===== src/rtl/out_byte_serializer.sv =====
// Output byte serializer: buffers 64-bit words from main in a small FIFO and
// streams them MSB byte first over an 8-bit isReady/canReceive link.
module out_byte_serializer #(
    parameter int unsigned DEPTH = 2,
    parameter int unsigned CNT_W = 16
) (
    input  logic             clk,
    input  logic             rst,
    input  logic [63:0]      in,
    input  logic             in_isReady,
    output logic             in_canReceive,
    output logic [7:0]       out,
    output logic             out_isReady,
    input  logic             out_canReceive,
    output logic [CNT_W-1:0] word_cnt,
    output logic             busy
);

    localparam int unsigned PTR_W  = (DEPTH > 1) ? $clog2(DEPTH) : 1;
    localparam int unsigned FCNT_W = $clog2(DEPTH + 1);

    typedef logic [PTR_W-1:0] ptr_t;
    localparam ptr_t PTR_LAST = ptr_t'(DEPTH - 1);

    logic [63:0]       mem_q [DEPTH];
    ptr_t              wr_ptr_q;
    ptr_t              rd_ptr_q;
    logic [FCNT_W-1:0] fifo_cnt_q;
    logic [63:0]       sh_q;
    logic [2:0]        bi_q;
    logic              sv_q;
    logic [CNT_W-1:0]  word_cnt_q;

    logic fifo_full;
    logic fifo_empty;
    logic push;
    logic byte_xfer;
    logic word_done;
    logic load;

    // Handshake strobes; acceptance depends only on registered FIFO occupancy.
    always_comb begin
        fifo_full  = (fifo_cnt_q == FCNT_W'(DEPTH));
        fifo_empty = (fifo_cnt_q == '0);
        push       = in_isReady & ~fifo_full;
        byte_xfer  = sv_q & out_canReceive;
        word_done  = byte_xfer & (bi_q == 3'd7);
        // Refill the shifter when idle, or on the last byte for gapless streaming.
        load       = ~fifo_empty & (~sv_q | word_done);
    end

    // FIFO storage; contents are only read while the occupancy says they are valid.
    always_ff @(posedge clk) begin
        if (rst && push) begin
            mem_q[wr_ptr_q] <= in;
        end
    end

    // FIFO pointers, shifter, byte index and word counter.
    always_ff @(posedge clk) begin
        if (!rst) begin
            wr_ptr_q   <= '0;
            rd_ptr_q   <= '0;
            fifo_cnt_q <= '0;
            sh_q       <= '0;
            bi_q       <= '0;
            sv_q       <= 1'b0;
            word_cnt_q <= '0;
        end else begin
            if (push) begin
                wr_ptr_q <= (wr_ptr_q == PTR_LAST) ? '0 : wr_ptr_q + ptr_t'(1);
            end
            if (load) begin
                rd_ptr_q <= (rd_ptr_q == PTR_LAST) ? '0 : rd_ptr_q + ptr_t'(1);
            end
            case ({push, load})
                2'b10:   fifo_cnt_q <= fifo_cnt_q + FCNT_W'(1);
                2'b01:   fifo_cnt_q <= fifo_cnt_q - FCNT_W'(1);
                default: fifo_cnt_q <= fifo_cnt_q;
            endcase
            if (load) begin
                sh_q <= mem_q[rd_ptr_q];
                bi_q <= 3'd0;
                sv_q <= 1'b1;
            end else if (byte_xfer) begin
                sh_q <= {sh_q[55:0], 8'h00};
                bi_q <= bi_q + 3'd1;
                if (word_done) begin
                    sv_q <= 1'b0;
                end
            end
            if (word_done) begin
                word_cnt_q <= word_cnt_q + CNT_W'(1);
            end
        end
    end

    // Outputs are forced quiet while reset is held, independent of stale state.
    always_comb begin
        in_canReceive = rst & ~fifo_full;
        out_isReady   = rst & sv_q;
        out           = (rst && sv_q) ? sh_q[63:56] : 8'h00;
        busy          = rst & (sv_q | ~fifo_empty);
        word_cnt      = rst ? word_cnt_q : '0;
    end

endmodule


===== config.mk =====
export PLATFORM = asap7
export DESIGN_NAME = out_byte_serializer
export DESIGN_NICKNAME = d
export VERILOG_FILES = /design/src/rtl/out_byte_serializer.sv
export SDC_FILE = /design/constraint.sdc
export NUM_CORES = 1
export LEC_CHECK = 0
export BUFFER_PORTS_ARGS = -buffer_cell BUFx2_ASAP7_75t_R
export CORE_AREA = 1.5 1.5 25.3 25.5
export CORNER = TC
export CTS_BUF_LIST = BUFx8_ASAP7_75t_R
export CTS_CLUSTER_DIAMETER = 5
export CTS_CLUSTER_SIZE = 24
export DETAILED_ROUTE_END_ITERATION = 6
export DIE_AREA = 0 0 26.8 27
export GPL_TIMING_DRIVEN = 1
export PLACE_DENSITY_LB_ADDON = 0.15
export SETUP_SLACK_MARGIN = 5.0
export SLEW_MARGIN = 20
export SYNTH_ARGS = -nofsm -noshare
export SYNTH_HDL_FRONTEND = slang
export SYNTH_SLANG_ARGS = --single-unit

===== constraint.sdc =====
# times in ps, capacitances in fF
create_clock -name clk -period 580 [get_ports clk]
set_clock_uncertainty 10 [all_clocks]
set_input_delay 58 -clock clk [delete_from_list [all_inputs] [get_ports clk]]
set_output_delay 58 -clock clk [all_outputs]
set_load 1 [all_outputs]

===== asap7_excerpts/config.mk =====
# From asap7/config.mk (excerpt)
# A value set with ?= is a default, which the design's own settings replace.
export DONT_USE_CELLS          = *x1p*_ASAP7* *xp*_ASAP7*
export DONT_USE_CELLS          += SDF* ICG*
export IO_PLACER_H             ?= M4
export IO_PLACER_V             ?= M5
export MIN_ROUTING_LAYER       ?= M2
export MIN_CLK_ROUTING_LAYER   ?= M4
export MAX_ROUTING_LAYER       ?= M7

===== asap7_excerpts/tech.lef =====
# From asap7/lef/asap7_tech_1x_201209.lef (excerpt)
LAYER M1
  TYPE ROUTING ;
  DIRECTION VERTICAL ;
  PITCH 0.036 ;
  WIDTH 0.018 ;
END M1
LAYER M2
  TYPE ROUTING ;
  DIRECTION HORIZONTAL ;
  WIDTH 0.018 ;
  PITCH 0.045 0.036 ;
END M2
LAYER M3
  TYPE ROUTING ;
  DIRECTION VERTICAL ;
  PITCH 0.036 ;
  WIDTH 0.018 ;
END M3
LAYER M4
  TYPE ROUTING ;
  DIRECTION HORIZONTAL ;
  PITCH 0.048 ;
  WIDTH 0.024 ;
END M4
LAYER M5
  TYPE ROUTING ;
  DIRECTION VERTICAL ;
  PITCH 0.048 ;
  WIDTH 0.024 ;
END M5
LAYER M6
  TYPE ROUTING ;
  DIRECTION HORIZONTAL ;
  PITCH 0.064 ;
  WIDTH 0.032 ;
END M6
LAYER M7
  TYPE ROUTING ;
  DIRECTION VERTICAL ;
  PITCH 0.064 ;
  WIDTH 0.032 ;
  TYPE ROUTING ;
  DIRECTION VERTICAL ;
END M7
# From asap7/lef/asap7sc7p5t_28_R_1x_220121a.lef (excerpt)
SITE asap7sc7p5t
  CLASS CORE ;
  SIZE 0.054 BY 0.270 ;
END asap7sc7p5t

===== asap7_excerpts/setRC.tcl =====
# From asap7/setRC.tcl (excerpt)
# kohm/um and fF/um, for estimates until the routed wires are extracted.
set_layer_rc -layer M2 -resistance 4.62311E-02 -capacitance 1.84542E-01
set_layer_rc -layer M3 -resistance 3.63251E-02 -capacitance 1.53955E-01
set_layer_rc -layer M4 -resistance 2.03083E-02 -capacitance 1.89434E-01
set_layer_rc -layer M5 -resistance 1.93005E-02 -capacitance 1.71593E-01
set_layer_rc -layer M6 -resistance 1.18619E-02 -capacitance 1.76146E-01
set_layer_rc -layer M7 -resistance 1.25311E-02 -capacitance 1.47030E-01
set_wire_rc -signal -resistance 3.23151E-02 -capacitance 1.73323E-01
set_wire_rc -clock -resistance 5.13971E-02 -capacitance 1.44549E-01

===== asap7_excerpts/cells.lib =====
/* Parts of the Liberty data used for synthesis and timing (excerpt, values as in the source).
   Cells: for some kinds of gate, the type with the most total area after synthesis of the first
   run. Some cells of the worst setup path after synthesis of the first run are included. Some of
   that path's arcs have their delay table, with only the index points near the path's slews and
   loads. Units and nominal conditions, the same in each file, are given once. Everything else is
   left out. */
/* asap7/lib/NLDM/asap7sc7p5t_AO_RVT_TT_nldm_211120.lib.gz */
library (asap7sc7p5t_AO_RVT_TT_nldm_211120) {
  delay_model : table_lookup;
  capacitive_load_unit (1,ff);
  leakage_power_unit : "1pW";
  time_unit : "1ps";
  voltage_unit : "1V";
  input_threshold_pct_fall : 50;
  input_threshold_pct_rise : 50;
  nom_temperature : 25;
  nom_voltage : 0.7;
  output_threshold_pct_fall : 50;
  output_threshold_pct_rise : 50;
  slew_lower_threshold_pct_fall : 10;
  slew_lower_threshold_pct_rise : 10;
  slew_upper_threshold_pct_fall : 90;
  slew_upper_threshold_pct_rise : 90;
  operating_conditions (PVT_0P7V_25C) {
    process : 1;
    temperature : 25;
    voltage : 0.7;
  }
  lu_table_template (delay_template_7x7_x1) {
    variable_1 : input_net_transition;
    variable_2 : total_output_net_capacitance;
  }
  cell (AOI21x1_ASAP7_75t_R) {
    area : 0.11664;
    pin (Y) {
      direction : output;
      function : "(!A1 * !B) + (!A2 * !B)";
      max_capacitance : 23.04;
      timing () {
        related_pin : "A2";
        timing_sense : negative_unate;
        timing_type : combinational;
        cell_rise (delay_template_7x7_x1) {
          index_1 ("5, 10, 20, 40");
          index_2 ("0.36, 0.72");
          values ( \
            "8.81627, 10.2534", \
            "10.205, 11.6247", \
            "12.4691, 14.1163", \
            "15.6743, 17.6764" \
          );
        }
      }
    }
    pin (A1) {
      direction : input;
      capacitance : 1.11252;
    }
    pin (A2) {
      direction : input;
      capacitance : 0.963289;
    }
    pin (B) {
      direction : input;
      capacitance : 1.13437;
    }
  }
}
/* asap7/lib/NLDM/asap7sc7p5t_INVBUF_RVT_TT_nldm_220122.lib.gz */
library (asap7sc7p5t_INVBUF_RVT_TT_nldm_211120) {
  lu_table_template (delay_template_7x7_x1) {
    variable_1 : input_net_transition;
    variable_2 : total_output_net_capacitance;
  }
  cell (BUFx6f_ASAP7_75t_R) {
    area : 0.1458;
    pin (Y) {
      direction : output;
      function : "A";
      max_capacitance : 184.32;
      timing () {
        related_pin : "A";
        timing_sense : positive_unate;
        timing_type : combinational;
        cell_fall (delay_template_7x7_x1) {
          index_1 ("10, 20, 40");
          index_2 ("5.76, 11.52, 23.04");
          values ( \
            "19.9362, 23.7036, 30.4251", \
            "23.4789, 27.2467, 33.9522", \
            "29.6023, 33.501, 40.2615" \
          );
        }
      }
    }
    pin (A) {
      direction : input;
      capacitance : 1.20287;
    }
  }
}
/* asap7/lib/NLDM/asap7sc7p5t_OA_RVT_TT_nldm_211120.lib.gz */
library (asap7sc7p5t_OA_RVT_TT_nldm_211120) {
  cell (OA211x2_ASAP7_75t_R) {
    area : 0.11664;
    leakage_power () {
      value : 158.446;
    }
    pin (Y) {
      direction : output;
      function : "(A1 * B * C) + (A2 * B * C)";
      max_capacitance : 92.16;
    }
    pin (A1) {
      direction : input;
      capacitance : 0.488092;
    }
    pin (A2) {
      direction : input;
      capacitance : 0.516908;
    }
    pin (B) {
      direction : input;
      capacitance : 0.393812;
    }
    pin (C) {
      direction : input;
      capacitance : 0.404454;
    }
  }
}
/* asap7/lib/NLDM/asap7sc7p5t_SEQ_RVT_TT_nldm_220123.lib */
library (asap7sc7p5t_SEQ_RVT_TT_nldm_220123) {
  lu_table_template (delay_template_7x7) {
    variable_1 : input_net_transition;
    variable_2 : total_output_net_capacitance;
  }
  cell (DFFHQNx1_ASAP7_75t_R) {
    area : 0.2916;
    leakage_power () {
      value : 229.737;
    }
    pin (QN) {
      direction : output;
      function : "IQN";
      max_capacitance : 46.08;
      timing () {
        related_pin : "CLK";
        timing_sense : non_unate;
        timing_type : rising_edge;
        cell_fall (delay_template_7x7) {
          index_1 ("5, 10");
          index_2 ("2.88, 5.76");
          values ( \
            "58.9449, 71.3712", \
            "60.6831, 73.1098" \
          );
        }
      }
    }
    pin (CLK) {
      direction : input;
      capacitance : 0.474736;
    }
    pin (D) {
      direction : input;
      capacitance : 0.558822;
    }
    ff (IQN,IQNN) {
      clocked_on : "CLK";
      next_state : "!D";
    }
  }
}
/* asap7/lib/NLDM/asap7sc7p5t_SIMPLE_RVT_TT_nldm_211120.lib.gz */
library (asap7sc7p5t_SIMPLE_RVT_TT_nldm_211120) {
  lu_table_template (delay_template_7x7_x1) {
    variable_1 : input_net_transition;
    variable_2 : total_output_net_capacitance;
  }
  cell (NOR2x1_ASAP7_75t_R) {
    area : 0.08748;
    leakage_power () {
      value : 82.0628;
    }
    pin (Y) {
      direction : output;
      function : "(!A * !B)";
      max_capacitance : 46.08;
    }
    pin (A) {
      direction : input;
      capacitance : 1.00136;
    }
    pin (B) {
      direction : input;
      capacitance : 1.01718;
    }
  }
  cell (OR2x2_ASAP7_75t_R) {
    area : 0.08748;
    pin (Y) {
      direction : output;
      function : "(A) + (B)";
      max_capacitance : 92.16;
      timing () {
        related_pin : "B";
        timing_sense : positive_unate;
        timing_type : combinational;
        cell_fall (delay_template_7x7_x1) {
          index_1 ("20, 40, 80, 160");
          index_2 ("1.44, 2.88");
          values ( \
            "27.3217, 30.7461", \
            "33.2661, 36.7419", \
            "41.655, 45.286", \
            "53.1033, 57.0376" \
          );
        }
      }
    }
    pin (A) {
      direction : input;
      capacitance : 0.506717;
    }
    pin (B) {
      direction : input;
      capacitance : 0.520764;
    }
  }
  cell (OR3x1_ASAP7_75t_R) {
    area : 0.08748;
    pin (Y) {
      direction : output;
      function : "(A) + (B) + (C)";
      max_capacitance : 46.08;
      timing () {
        related_pin : "B";
        timing_sense : positive_unate;
        timing_type : combinational;
        cell_fall (delay_template_7x7_x1) {
          index_1 ("10, 20");
          index_2 ("0.72, 1.44");
          values ( \
            "28.5706, 32.1562", \
            "30.9661, 34.5532" \
          );
        }
      }
    }
    pin (A) {
      direction : input;
      capacitance : 0.591509;
    }
    pin (B) {
      direction : input;
      capacitance : 0.553062;
    }
    pin (C) {
      direction : input;
      capacitance : 0.553348;
    }
  }
  cell (OR4x1_ASAP7_75t_R) {
    area : 0.10206;
    pin (Y) {
      direction : output;
      function : "(A) + (B) + (C) + (D)";
      max_capacitance : 46.08;
      timing () {
        related_pin : "B";
        timing_sense : positive_unate;
        timing_type : combinational;
        cell_fall (delay_template_7x7_x1) {
          index_1 ("10, 20");
          index_2 ("0.72, 1.44, 2.88");
          values ( \
            "35.3552, 39.434, 46.0291", \
            "37.5363, 41.6042, 48.1986" \
          );
        }
      }
    }
    pin (A) {
      direction : input;
      capacitance : 0.596175;
    }
    pin (B) {
      direction : input;
      capacitance : 0.551855;
    }
    pin (C) {
      direction : input;
      capacitance : 0.547777;
    }
    pin (D) {
      direction : input;
      capacitance : 0.567232;
    }
  }
  cell (OR5x1_ASAP7_75t_R) {
    area : 0.11664;
    pin (Y) {
      direction : output;
      function : "(A) + (B) + (C) + (D) + (E)";
      max_capacitance : 46.08;
      timing () {
        related_pin : "E";
        timing_sense : positive_unate;
        timing_type : combinational;
        cell_fall (delay_template_7x7_x1) {
          index_1 ("5, 10");
          index_2 ("0.72, 1.44, 2.88");
          values ( \
            "45.4282, 49.9858, 57.2298", \
            "46.5301, 51.051, 58.3369" \
          );
        }
      }
    }
    pin (A) {
      direction : input;
      capacitance : 0.516661;
    }
    pin (B) {
      direction : input;
      capacitance : 0.469667;
    }
    pin (C) {
      direction : input;
      capacitance : 0.468006;
    }
    pin (D) {
      direction : input;
      capacitance : 0.468636;
    }
    pin (E) {
      direction : input;
      capacitance : 0.505944;
    }
  }
}

== Word-level counts from Yosys, hierarchy flattened ==
Memory sizes are Yosys's and may differ from the RTL's. A register that Yosys moved wholly into a read port is not among the register bits.
Cells that the tools add are included.
Cells by class
  $add $sub $neg: 6
  multipliers: 0
  div/mod/pow operators: 0
  order comparisons: 0
  equal/unequal tests: 4
  shift-type cells: 0
  muxes and demuxes: 14
  bitwise logic cells: 13
  reduce and logical (&&, ||, !) cells: 8
Operators by type and width (count)
  64-bit two-way mux: 2
  16-bit by 1-bit adder with 16-bit output, second input constant: 1
  16-bit two-way mux: 1
  1-bit two-way mux: 9
  8-bit two-way mux: 1
  1-bit AND: 7
  2-bit nonzero test: 3
  2-bit == test, second input constant: 2
  1-bit NOT: 4
  2-bit one-hot mux with 2 select lines: 1
  3-bit by 1-bit adder with 3-bit output, second input constant: 1
  3-bit == test, second input constant: 1
  1-bit adder, second input constant: 2
  2-bit by 1-bit adder with 2-bit output, second input constant: 1
  2-bit by 1-bit == test with 1-bit output, second input constant: 1
  1-bit logical AND: 2
  2-bit zero test: 1
  1-bit bitwise OR: 2
  2-bit AND reduction: 1
  2-bit OR reduction: 1
  2-bit by 1-bit subtractor with 2-bit output, second input constant: 1
Word-level totals
  flip-flop bits (word level): 88
  bits in latches: 0
  bits in writable memories: 128
  bits in read-only memories: 0
  bits of input ports: 68
  output and inout bits: 27
  memories: 1
Memories
  mem_q: words 2, bits a word 64, rd ports 1, clocked after Yosys merged registers in 1, write ports 1, RTL line 25  | logic [63:0] mem_q [DEPTH];

== Longest topological paths before layout ==
Gate-level depths: netlist of the first run.
  depth after elaboration: 6
  gate-level depth with buffers: 7
  depth with buffers taken out: 5

== Worst setup path after synthesis of the first run ==
No wires, ideal clock.
  path type: reg2reg
  from: register bi_q[1]
  to: register word_cnt_q[13]
  arrival: 270.2 ps
  required time: 548.3 ps
  setup slack: 278.2 ps
  cell stages (with the launch flop): 8
  path buffers: 2
  clock period less this slack: 301.8 ps
  cells stage by stage: DFFHQNx1 > OR2x2 > OR5x1 > BUFx6f > OR4x1 > BUFx6f > OR3x1 > AOI21x1
On the way
  longest elaborated chain between the ends: 2
Ends and longest elaborated chain
  start: declaration: RTL line 30  | logic [2:0] bi_q;
  start signal: assignment: RTL line 87  | bi_q <= bi_q + 3'd1;
  3-bit == test: RTL line 47  | word_done = byte_xfer & (bi_q == 3'd7);
  1-bit AND: RTL line 47
  end signal: assignment: RTL line 93  | word_cnt_q <= word_cnt_q + CNT_W'(1);
  end: declaration: RTL line 32  | logic [CNT_W-1:0] word_cnt_q;
No other way between the ends.
A chain may end at the register's enable or synchronous reset.

== Use of the excerpt's cells after synthesis of the first run ==
Cells by type
  DFFHQNx1: count 217, area of all instances 63.277 sq um
  OA211x2: count 114, area of all instances 13.297 sq um
  NOR2x1: count 147, area of all instances 12.860 sq um
  OR3x1: count 11, area of all instances 0.962 sq um
  AOI21x1: count 6, area of all instances 0.700 sq um
  OR5x1: count 3, area of all instances 0.350 sq um
  OR4x1: count 3, area of all instances 0.306 sq um
  BUFx6f: count 2, area of all instances 0.292 sq um
  OR2x2: count 3, area of all instances 0.262 sq um
  types not in the excerpt (19): count 571, area of all instances 47.108 sq um
  all cells: count 1077, area of all instances 139.414 sq um

== Worst setup path after synthesis of the first run, arc by arc ==
No wires, ideal clock.
Start of the path
  path type: reg2reg
  clock arrival at the launching flip-flop: 0.0 ps
Arcs
  DFFHQNx1: pins CLK to QN, transitions rise to fall, input transition 0.0 ps, fanout 5, output load 4.14 fF, cell delay 62.6 ps
  OR2x2: pins B to Y, transitions fall to fall, input transition 42.9 ps, fanout 1, output load 0.51 fF, cell delay 31.6 ps
  OR5x1: pins E to Y, transitions fall to fall, input transition 9.2 ps, fanout 1, output load 1.20 fF, cell delay 49.4 ps
  BUFx6f: pins A to Y, transitions fall to fall, input transition 20.0 ps, fanout 10, output load 5.76 fF, cell delay 23.5 ps
  OR4x1: pins B to Y, transitions fall to fall, input transition 11.4 ps, fanout 1, output load 1.20 fF, cell delay 38.4 ps
  BUFx6f: pins A to Y, transitions fall to fall, input transition 17.5 ps, fanout 7, output load 5.88 fF, cell delay 22.7 ps
  OR3x1: pins B to Y, transitions fall to fall, input transition 11.5 ps, fanout 1, output load 0.96 fF, cell delay 30.1 ps
  AOI21x1: pins A2 to Y, transitions fall to rise, input transition 13.7 ps, fanout 1, output load 0.56 fF, cell delay 11.9 ps
End of the path
  arrival: 270.2 ps
  required time: 548.3 ps
  setup slack: 278.2 ps

==> results.md, run 1 <==
- Status: finished, final reports clean
- Busiest grt layer: M2
- Wire length per cell: 2.19 um
- Die Area: 724 um^2
- M4 usage: 0.0149
- Die X: 26.8 um
- Final worst path period share: 0.663
- Crit path cell chain: BUFx10, BUFx24, OA211x2, AO221x1, OA211x2
- DRC: 0
- Cell accounting for the most synthesized area: DFFHQNx1
- HPWL after DPL: 1950 um
- Via/cell ratio: 6.58
- Mapped Avg Cell Area: 0.129 um^2
- All-Layer GR Usage: 0.0514
- GR Overflow Total: 0
- Layout area overhead: 17.4%
- Yosys top cell area share: 0.454
- Largest cells by area after synthesis: DFFHQNx1 45%, OA211x2 9.5%, NOR2x1 9.2%
- I/O pin count: 95
- DRT iter0 DRCs: 277
- Hold Path Class: input pin to flip-flop
- Max Slew Vio Count: 0
- Vias: 9441
- CTS Sinks: 217
- Top_reg_cell synth: DFFHQNx1
- First-pass GRT wire length: 4790 um
- Grt M3 use: 0.0894
- Final setup TNS: 0 ps
- Leak: 136 nW
- RSZ-0062 raised after global routing: no
- Final net count: 1297
- CP max stage delay: 90 ps
- Final setup margin: 195 ps
- Clock Tree Buf Depth: 3
- Die height: 27 um
- Post-synth ARST share: 0
- Rows: 88
- TritonCTS clock tree: done
- Power Density: 11500 mW/mm^2
- Cell mode on critical path: OA211x2
- FF+latch count, synth: 217
- Gate count after technology mapping: 1077
- Max_cap viols: 0
- IO buf count: 94
- Initial Util: 0.247
- Worst-margin pin slew: 214 ps
- Crit path time final: 385 ps
- Cell family contributing the most delay on the critical path: compound AO/OA/AOI/OAI gates
- DRT Pass-1 Iters: 4
- Cell Area, Synth: 139 um^2
- Gp weighted congestion: 0.523
- H-tree Lvls: 2
- DRT antenna net count: 0
- Largest net degree at the start of global routing: 119
- Crit-path max FO: 68
- Worst-skew pair later-pin latency: 84 ps
- Maximum vdd drop: 2.33 mV
- Root buffer cell: BUFx8
- M2 global-route usage: 0.131
- Setup Fix Bufs, Post-CTS: 0
- Core Area: 565 um^2
- Post-synth cell types: 28
- Clock-pin slew on the worst setup and hold paths: 15 ps
- Worst path bufs/invs: 2
- Post-synth top cells: 217 x DFFHQNx1, 147 x NOR2x1, 144 x INVx1
- Synth Net Count: 1145
- Arrival @ worst endpoint: 449 ps
- WHS: 5.35 ps
- Ant diodes: 0
- Vias in the first global route: 8705
- Worst setup SP type: flip-flop
- Slew headroom: 0.332
- Leading cell type by number of instances after synthesis: DFFHQNx1
- Slowest CP cell: DFFHQNx3
- CTS buffer count: 39
- Synth warn: 1
- Filler cells: 2655
- Post-Route WL: 3140 um
- Worst slack, placed: 172 ps
- Max Clk Rate: 2600 MHz
- Share of cells above drive strength 1: 0.338
- Final hold violation count: 0
- Seq/Total Area, Yosys: 0.454
- Critical Path RT: 645 ps
- Crit. End Element: flip-flop
- Final setup vio count: 0
- Crit Path Category: flip-flop to flip-flop
[worst reg2reg max path, stage delays in order (launching register included)]
cell and delay (ps):
DFFHQNx3 90, BUFx10 46, BUFx24 52, OA211x2 110
AO221x1 33, OA211x2 38
[per-layer routing]
layer | routed length (um) | vias to the layer above
M1 | - | 3957
M2 | 1520 | 5078
M3 | 1320 | 298
M4 | 167 | 108
M5 | 128 | 0
M6 | 0 | 0
M7 | 0 | -
[path summary, 6_finish.rpt]
| path | cells past startpoint | endpoint | startpoint | slack (ps) |
|---|---|---|---|---|
| max reg2reg | 5 | sh_q[39] | flip-flop | 195 |
| min reg2reg | 3 | word_cnt_q[15] | word_cnt_q[15] | 56 |
| min | 3 | mem_q[0][25] | in[25] | 5 |
| max | 5 | sh_q[39] | flip-flop | 195 |
[cell type report]
cell class	count	area (um^2)	share of cell area
Timing Repair Buffer	202	16.4	0.100
Clock buffer	44	7.70	0.0470
Tap cell	176	5.13	0.0314
Multi-Input combinational cell	625	63.0	0.385
Sequential cell	217	63.3	0.387
Inverter	144	6.30	0.0385
Clock inverter	26	1.81	0.0110
[through the flow]
| stage | instances | power (W) | utilization | area [um^2] |
|---|---|---|---|---|
| 2_1_floorplan | 1077 | 0.00132 | - | 139 |
| 3_3_place_gp | 1271 | 0.00140 | 0.259 | 146 |
| 3_5_place_dp | 1273 | 0.00141 | 0.260 | 147 |
| 4_1_cts | 1419 | 0.00189 | 0.287 | 162 |
| 5_1_grt | 1434 | 0.00196 | 0.290 | 164 |
| 6_report | 1434 | 0.00188 | 0.290 | 164 |
[placed cells by master, fill, tap and decap left out, types with 4 or more instances in the layout]
cell      synthesis  routed
AND2x2           27      27
AND3x1           16      16
AND4x1            4       4
AO21x1          138     137
AO221x1          56      56
AO32x1            8       8
AOI21x1           6       6
BUFx2            87     182
BUFx3             2       8
BUFx6f            2       8
BUFx8             0      44
DFFHQNx1        217     216
INVx1           144     151
INVx2             0       5
INVx3             0       7
INVx5             0       4
NAND2x1          65      65
NOR2x1          147     147
OA211x2         114     114
OA21x2            4       4
OAI21x1           7       7
OR3x1            11      11
XNOR2x2           5       5
[flip-flops by register name, indices dropped and copies added, names as in the netlist, named ones only]
name	cells
rd_ptr_q	1
sv_q	1
mem_q	128
fifo_cnt_q	2
wr_ptr_q	1
word_cnt_q	16
bi_q	3
sh_q	64
[kinds of logic (layout without fill, tap and decap cells)]
| group | after synthesis | count (layout) | share of synthesized area |
|---|---|---|---|
| buf+inv | 235 | 416 | 0.0940 |
| simple gates | 283 | 283 | 0.180 |
| flops | 217 | 217 | 0.454 |
| xor+xnor | 8 | 8 | 0.00941 |
| compound gates | 334 | 334 | 0.263 |
[where the power goes]
group / internal (W) / switching, W / leakage [nW]
combinational: 0.000351 / 0.000329 / 74.1
sequential: 0.000662 / 0.0000719 / 49.4
clock: 0.000271 / 0.000199 / 12.3
total: 0.00128 / 0.000599 / 136
[what timing repair did]
action                    4_1_cts  5_1_grt
gates resized for setup         0        0
hold endpoints to repair      128       18
hold buffers                   76       12
No activity file was read; power rests on OpenSTA's default activity.
==> run 2: changes to the inputs <==
--- a/config.mk
+++ b/config.mk
@@ -5,14 +5,15 @@
 export SDC_FILE = /design/constraint.sdc
 export NUM_CORES = 1
 export LEC_CHECK = 0
+export ABC_AREA = 1
 export BUFFER_PORTS_ARGS = -buffer_cell BUFx2_ASAP7_75t_R
-export CORE_AREA = 1.5 1.5 25.3 25.5
+export CORE_AREA = 1.5 1.5 25.9 26.1
 export CORNER = TC
 export CTS_BUF_LIST = BUFx8_ASAP7_75t_R
 export CTS_CLUSTER_DIAMETER = 5
 export CTS_CLUSTER_SIZE = 24
 export DETAILED_ROUTE_END_ITERATION = 6
-export DIE_AREA = 0 0 26.8 27
+export DIE_AREA = 0 0 27.4 27.6
 export GPL_TIMING_DRIVEN = 1
 export PLACE_DENSITY_LB_ADDON = 0.15
 export SETUP_SLACK_MARGIN = 5.0
==> constraint.sdc (replaced) <==
# times in ps, capacitances in fF
create_clock -name clk -period 330 [get_ports clk]
set_clock_uncertainty 10 [all_clocks]
set_input_delay 33 -clock clk [delete_from_list [all_inputs] [get_ports clk]]
set_output_delay 33 -clock clk [all_outputs]
set_load 1 [all_outputs]
==> run 2 against run 1 <==
Compared with the run above: die area rose by 4.5%; sequential power rose by 130%; area after synthesis rose by 5.7%; worst hold slack improved by 1.4 ps; setup slack got worse by 170 ps; critical path type is now flip-flop to primary output; largest cell class is now multi-input combinational cells; largest power group is now combinational logic.
==> results.md, run 2 <==
- Final net count: 1580
- Worst-skew pair later-pin latency: 85 ps
- CP max stage delay: 61 ps
- Cell Area, Synth: 147 um^2
- IO buf count: 94
- Hold Path Cell Cnt: 3
- Final setup vio count: 0
- Clock power frac: 0.206
- Sw Share: 0.361
- Die X: 27.4 um
- Worst flop-to-flop path startpoint: fifo_cnt_q[0]
- Largest cells by area after synthesis: DFFHQNx1 43%, NOR2x1 16%, AO21x1 15%
- Wire length per cell: 1.87 um
- Post-synth ARST share: 0
- Final setup TNS: 0 ps
- Post-synthesis simple-gate area fraction: 0.218
- CTS Sinks: 217
- DRT antenna net count: 0
- Rows: 90
- Area fraction in compound gates after synthesis: 0.270
- Worst path bufs/invs: 4
- Root buffer cell: BUFx8
- TritonCTS clock tree: done
- Ant diodes: 0
- Cell mode on critical path: BUFx3
- Adder-cell share of the synthesized area: 0
- Arrival @ worst endpoint: 263 ps
- Cell accounting for the most synthesized area: DFFHQNx1
- Gate count after technology mapping: 1156
- Endpoint, Worst Hold: wr_ptr_q
- Crit path time final: 306 ps
- First-pass GRT wire length: 5140 um
- Combinational power share: 0.415
- Worst setup SP type: flip-flop
- Max_cap viols: 0
- DRC: 0
- Die Area: 756 um^2
- Reg2reg path depth: 9
- Most frequent cells in the layout: 353 x BUFx2, 277 x NOR2x1, 254 x AO21x1
- Leading cell type in the layout, fill and taps excluded: BUFx2
- H-tree Lvls: 2
- Status: finished, final reports clean
- Worst r2r dst: mem_q[1][36]
- Int Pwr: 0.00289 W
- Cell family contributing the most delay on the critical path: buffers and inverters
- Largest regs: mem_q x128, sh_q x64, word_cnt_q x16
- Worst-margin pin slew: 116 ps
- R2r setup slk: 31 ps
- CTS buffer count: 43
- Vias: 10500
- Yosys top cell area share: 0.430
- Initial Util: 0.249
- Largest net degree at the start of global routing: 90
- Top reg by flops: mem_q
- Critical Path RT: 287 ps
- Filler cells: 2933
- Power Density: 24200 mW/mm^2
- Synth Net Count: 1224
- GR Overflow Total: 0
- RSZ-0062 raised after global routing: no
- FF+latch count, synth: 217
- I/O pin count: 95
- Via/cell ratio: 6.09
- NetSw: 0.00163 W
- Mapped Avg Cell Area: 0.127 um^2
- Vias in the first global route: 10300
- Hold Path Class: input pin to flip-flop
- Post-Route WL: 3220 um
- Clock Tree Buf Depth: 3
- Final hold violation count: 0
- Layout area overhead: 26.8%
- Crit path cell chain: BUFx3, INVx2, BUFx3, AND3x1, BUFx2
- Top_reg_cell synth: DFFHQNx1
- Crit-path max FO: 9
- Max Clk Rate: 3270 MHz
- Max Slew Vio Count: 0
- Max reg flops: 128
- Crit. End Element: primary output
- Slew headroom: 0.639
- DRT iter0 DRCs: 143
- Leak: 155 nW
- Seq/Total Area, Yosys: 0.430
- Slowest CP cell: DFFHQNx1
- Leading cell type by number of instances after synthesis: NOR2x1
- Sequential share of power: 0.379
- Post-synth cell types: 23
- Largest family of logic cells by synthesized area: compound AO/OA/AOI/OAI gates
- DRT Pass-1 Iters: 2
- All-Layer GR Usage: 0.0517
- Gp weighted congestion: 0.531
- HPWL after DPL: 2140 um
- Post-synthesis xor/xnor area fraction: 0.00218
- WHS: 6.72 ps
- Share of cells above drive strength 1: 0.321
- Core Area: 592 um^2
- Maximum vdd drop: 5.35 mV
- Final worst path period share: 0.927
- Die height: 27.6 um
- Post-synth top cells: 277 x NOR2x1, 254 x AO21x1, 217 x DFFHQNx1
- Hold path start: in_isReady
- Crit Path Category: flip-flop to primary output
- Clock-pin slew on the worst setup and hold paths: 12 ps
- Synth warn: 1
## run 2: what timing repair did
| item | CTS | global route |
|---|---|---|
| setup buffers | 2 | 0 |
| hold buffers | 259 | 0 |
| endpoints found under the hold margin | 131 | 0 |
| resized for setup | 1 | 1 |
| gates cloned | 0 | 0 |
| setup endpoints to repair | 1 | 1 |
## run 2: logic make-up after synthesis
group                  Yosys count
AO/OA/AOI/OAI                  407
XOR/XNOR                         2
buffers and inverters          175
flip-flops                     217
AND/OR/NAND/NOR                355
## run 2: final cells by class
cell class	instances	area (um^2)	area share
tap	180	5.25	0.0281
multi-input combinational	764	72.3	0.387
clock inverter	28	2.54	0.0136
timing repair buffer	392	30.3	0.162
inverter	94	4.21	0.0226
sequential	217	63.3	0.339
clock buffer	51	8.92	0.0478
## run 2: metal layers
metal	routed length (um)	track usage
M2	1480	0.125
M3	1440	0.0967
M5	119	0.0161
M4	180	0.0151
M7	0	0
M6	0	0
## run 2: power groups by stage
stage                     Combinational, W  Sequential, W  Clock, W
final                              0.00188        0.00172  0.000930
after global routing               0.00200        0.00174  0.000981
after CTS                          0.00190        0.00172  0.000948
after detailed placement           0.00172        0.00175         0
after global placement             0.00172        0.00175         0
after floorplan                    0.00155        0.00172         0
## run 2: tightest hold or removal path, stage by stage
cell    delay [ps]
BUFx2           17
AND3x4          39
AO21x1          23
## run 2: worst max-delay path by stage
stage	slack, ps	from	end	depth (start not counted)
2_1_floorplan	68	bi_q[0]	sh_q[13]	7
3_3_place_gp	51	out_canReceive	sh_q[21]	8
3_5_place_dp	48	out_canReceive	sh_q[21]	8
4_1_cts	14	fifo_cnt_q[1]	busy	5
5_1_grt	7	sv_q	out[7]	5
6_report	24	sv_q	out[7]	5
## run 2: through the flow
stage	power, W	instances	worst slack (ps)	area [um^2]	utilization
after floorplan	0.00327	1156	67.9	147	-
after global placement	0.00347	1386	51.0	156	0.264
after detailed placement	0.00347	1386	47.7	156	0.264
after CTS	0.00457	1726	13.5	187	0.316
after global routing	0.00472	1726	6.85	187	0.316
final	0.00452	1726	24.1	187	0.316
==> run 3: changes to the inputs <==
==> constraint.sdc (replaced) <==
# times in ps, capacitances in fF
create_clock -name clk -period 257 [get_ports clk]
set_clock_uncertainty 10 [all_clocks]
set_input_delay 25.7 -clock clk [delete_from_list [all_inputs] [get_ports clk]]
set_output_delay 25.7 -clock clk [all_outputs]
set_load 1 [all_outputs]
==> run 3 against run 2 <==
Compared with the run above: cell area grew 11%; highest routed layer unchanged; largest power group unchanged; wire length increased by 13%; the flow now finishes with violations (negative setup slack); combinational power is 58% higher; sequential cell count unchanged; first-iteration DRC count grew 13%; global-route usage rose by 0.10 points; core utilization up 3.6 points; clock-buffer cell count shrank 4; via count is 3.4% higher; critical path type is now flip-flop to flip-flop; register-to-register slack got worse by 47 ps; setup slack got worse by 40 ps.
==> results.md, run 3 (synthesis gave the netlist of run 2 again) <==
- Status: complete, but fails checks
- Failing checks: negative setup slack
- Final worst path period share: 1.06
- Hold Path Cell Cnt: 5
- Largest net degree at the start of global routing: 91
- GR Overflow Total: 0
- CP max stage delay: 64 ps
- WHS: 5.74 ps
- HPWL after DPL: 2180 um
- Final std cells w/o fill: 1794
- DRT iter0 DRCs: 162
- CTS Sinks: 217
- Vias in the first global route: 10100
- Placed cell count: 1421
- Vias: 10900
- Filler cells: 2935
- Initial Util: 0.249
- Ant diodes: 0
- Rows: 90
- Worst path depth: 8
- Most frequent cells in the layout: 295 x BUFx2, 254 x AO21x1, 215 x DFFHQNx1
- Clock Tree Buf Depth: 3
- Arrival @ worst endpoint: 332 ps
- Largest regs: mem_q x128, sh_q x64, word_cnt_q x16
- DRC: 0
- Maximum vdd drop: 6.22 mV
- Crit-path max FO: 9
- Die Area: 756 um^2
- Via/cell ratio: 6.06
- Cell family contributing the most delay on the critical path: buffers and inverters
- Leak: 198 nW
- Final setup vio count: 154
- Worst setup SP type: flip-flop
- Leading cell type in the layout, fill and taps excluded: BUFx2
- IO buf count: 94
- I/O pin count: 95
- RSZ-0062 raised after global routing: yes
- Crit path cell chain: BUFx3, NOR2x2, INVx2, OA21x2, BUFx6f, BUFx6f, AO21x1, AOI21x1
- DRT antenna net count: 0
- Gp weighted congestion: 0.520
- Root buffer cell: BUFx8
- Worst path bufs/invs: 4
- Die X: 27.4 um
- Max Slew Vio Count: 0
- Worst-margin pin slew: 101 ps
- Share of cells above drive strength 1: 0.406
- Core Area: 592 um^2
- Critical Path RT: 316 ps
- TritonCTS clock tree: done
- Layout area overhead: 41.3%
- First-pass GRT wire length: 5160 um
- Wire length per cell: 2.02 um
- DRT Pass-1 Iters: 3
- Max Clk Rate: 3660 MHz
- Worst-skew pair later-pin latency: 83 ps
- Final setup margin: -16.1 ps
- H-tree Lvls: 2
- Crit Path Category: flip-flop to flip-flop
- Max reg flops: 128
- Die height: 27.6 um
- Slew headroom: 0.683
- Crit path time final: 273 ps
- Clock-pin slew on the worst setup and hold paths: 15 ps
- Power Density: 30700 mW/mm^2
- Final net count: 1649
- Slowest CP cell: DFFHQNx2
- Final hold violation count: 0
- All-Layer GR Usage: 0.0527
- CTS buffer count: 41
- Post-Route WL: 3630 um
- R2r setup slk: -16 ps
- Reg2reg path depth: 8
- Crit. End Element: flip-flop
- Max_cap viols: 0
- Hold Path Class: input pin to flip-flop
- Cell mode on critical path: BUFx6f
- Top reg by flops: mem_q
## run 3: cell count changes in the layout (fill, tap and decap cells not counted), sizes merged
cell | before | now
CKINVDC | 2 | 0
AND3 | 24 | 25
NOR2 | 280 | 281
BUF | 443 | 508
INV | 120 | 123
## run 3: area by class of cell
type	instances	area (um^2)	share of cell area
Clock inverter	29	2.19	0.0105
Timing Repair Buffer	461	47.0	0.226
Sequential cell	217	63.3	0.304
Tap cell	180	5.25	0.0252
Inverter	94	4.32	0.0207
Multi-Input combinational cell	766	77.9	0.374
Clock buffer	47	8.22	0.0395
## run 3: final timing paths
check,from,endpoint
worst max-delay path,sv_q,sh_q[52]
worst min-delay path,in[40],mem_q[0][40]
worst max register to register,sv_q,sh_q[52]
worst min register to register,sh_q[62],sh_q[62]
## run 3: power by group
part	internal, W	leakage, nW	switching, W
sequential	0.00187	49.5	0.000409
combinational	0.00158	135	0.00139
clock	0.000658	13.6	0.000480
total	0.00410	198	0.00228
## run 3: worst register-to-register path, delay by kind of cell (launching register included)
kind            cells  stage delay (ps)
flops               1               64
simple gates        1               17
buf+inv             4               93
compound gates      3               76
## run 3: routing by layer
layer,vias up,wire length [um],global-route usage
M3,302,1670,0.0997
M1,4633,-,-
M5,0,116,0.0157
M4,105,182,0.0149
M7,-,0,0
M2,5832,1660,0.127
M6,0,0,0
## run 3: what timing repair did
| action | in CTS | in global routing |
|---|---|---|
| setup buffers | 21 | 30 |
| endpoints found under the setup margin | 86 | 211 |
| cloned | 9 | 24 |
| resized for setup | 62 | 161 |
| pin swaps | 5 | 22 |
| hold buffers | 211 | 2 |
| endpoints found under the hold margin | 139 | 2 |
## run 3: metrics by stage
step / total power (W) / TNS (ps) / area [um^2] / worst slack, ps / util
finish: 0.00639 / -1307 / 208 / -16.1 / 0.352
global route: 0.00664 / -2876 / 208 / -24.9 / 0.352
CTS: 0.00605 / -1118 / 192 / -18.4 / 0.325
detailed placement: 0.00453 / -328 / 161 / -12.1 / 0.271
global placement: 0.00453 / -69.8 / 161 / -5.37 / 0.271
floorplan: 0.00421 / -62.5 / 148 / -1.90 / -
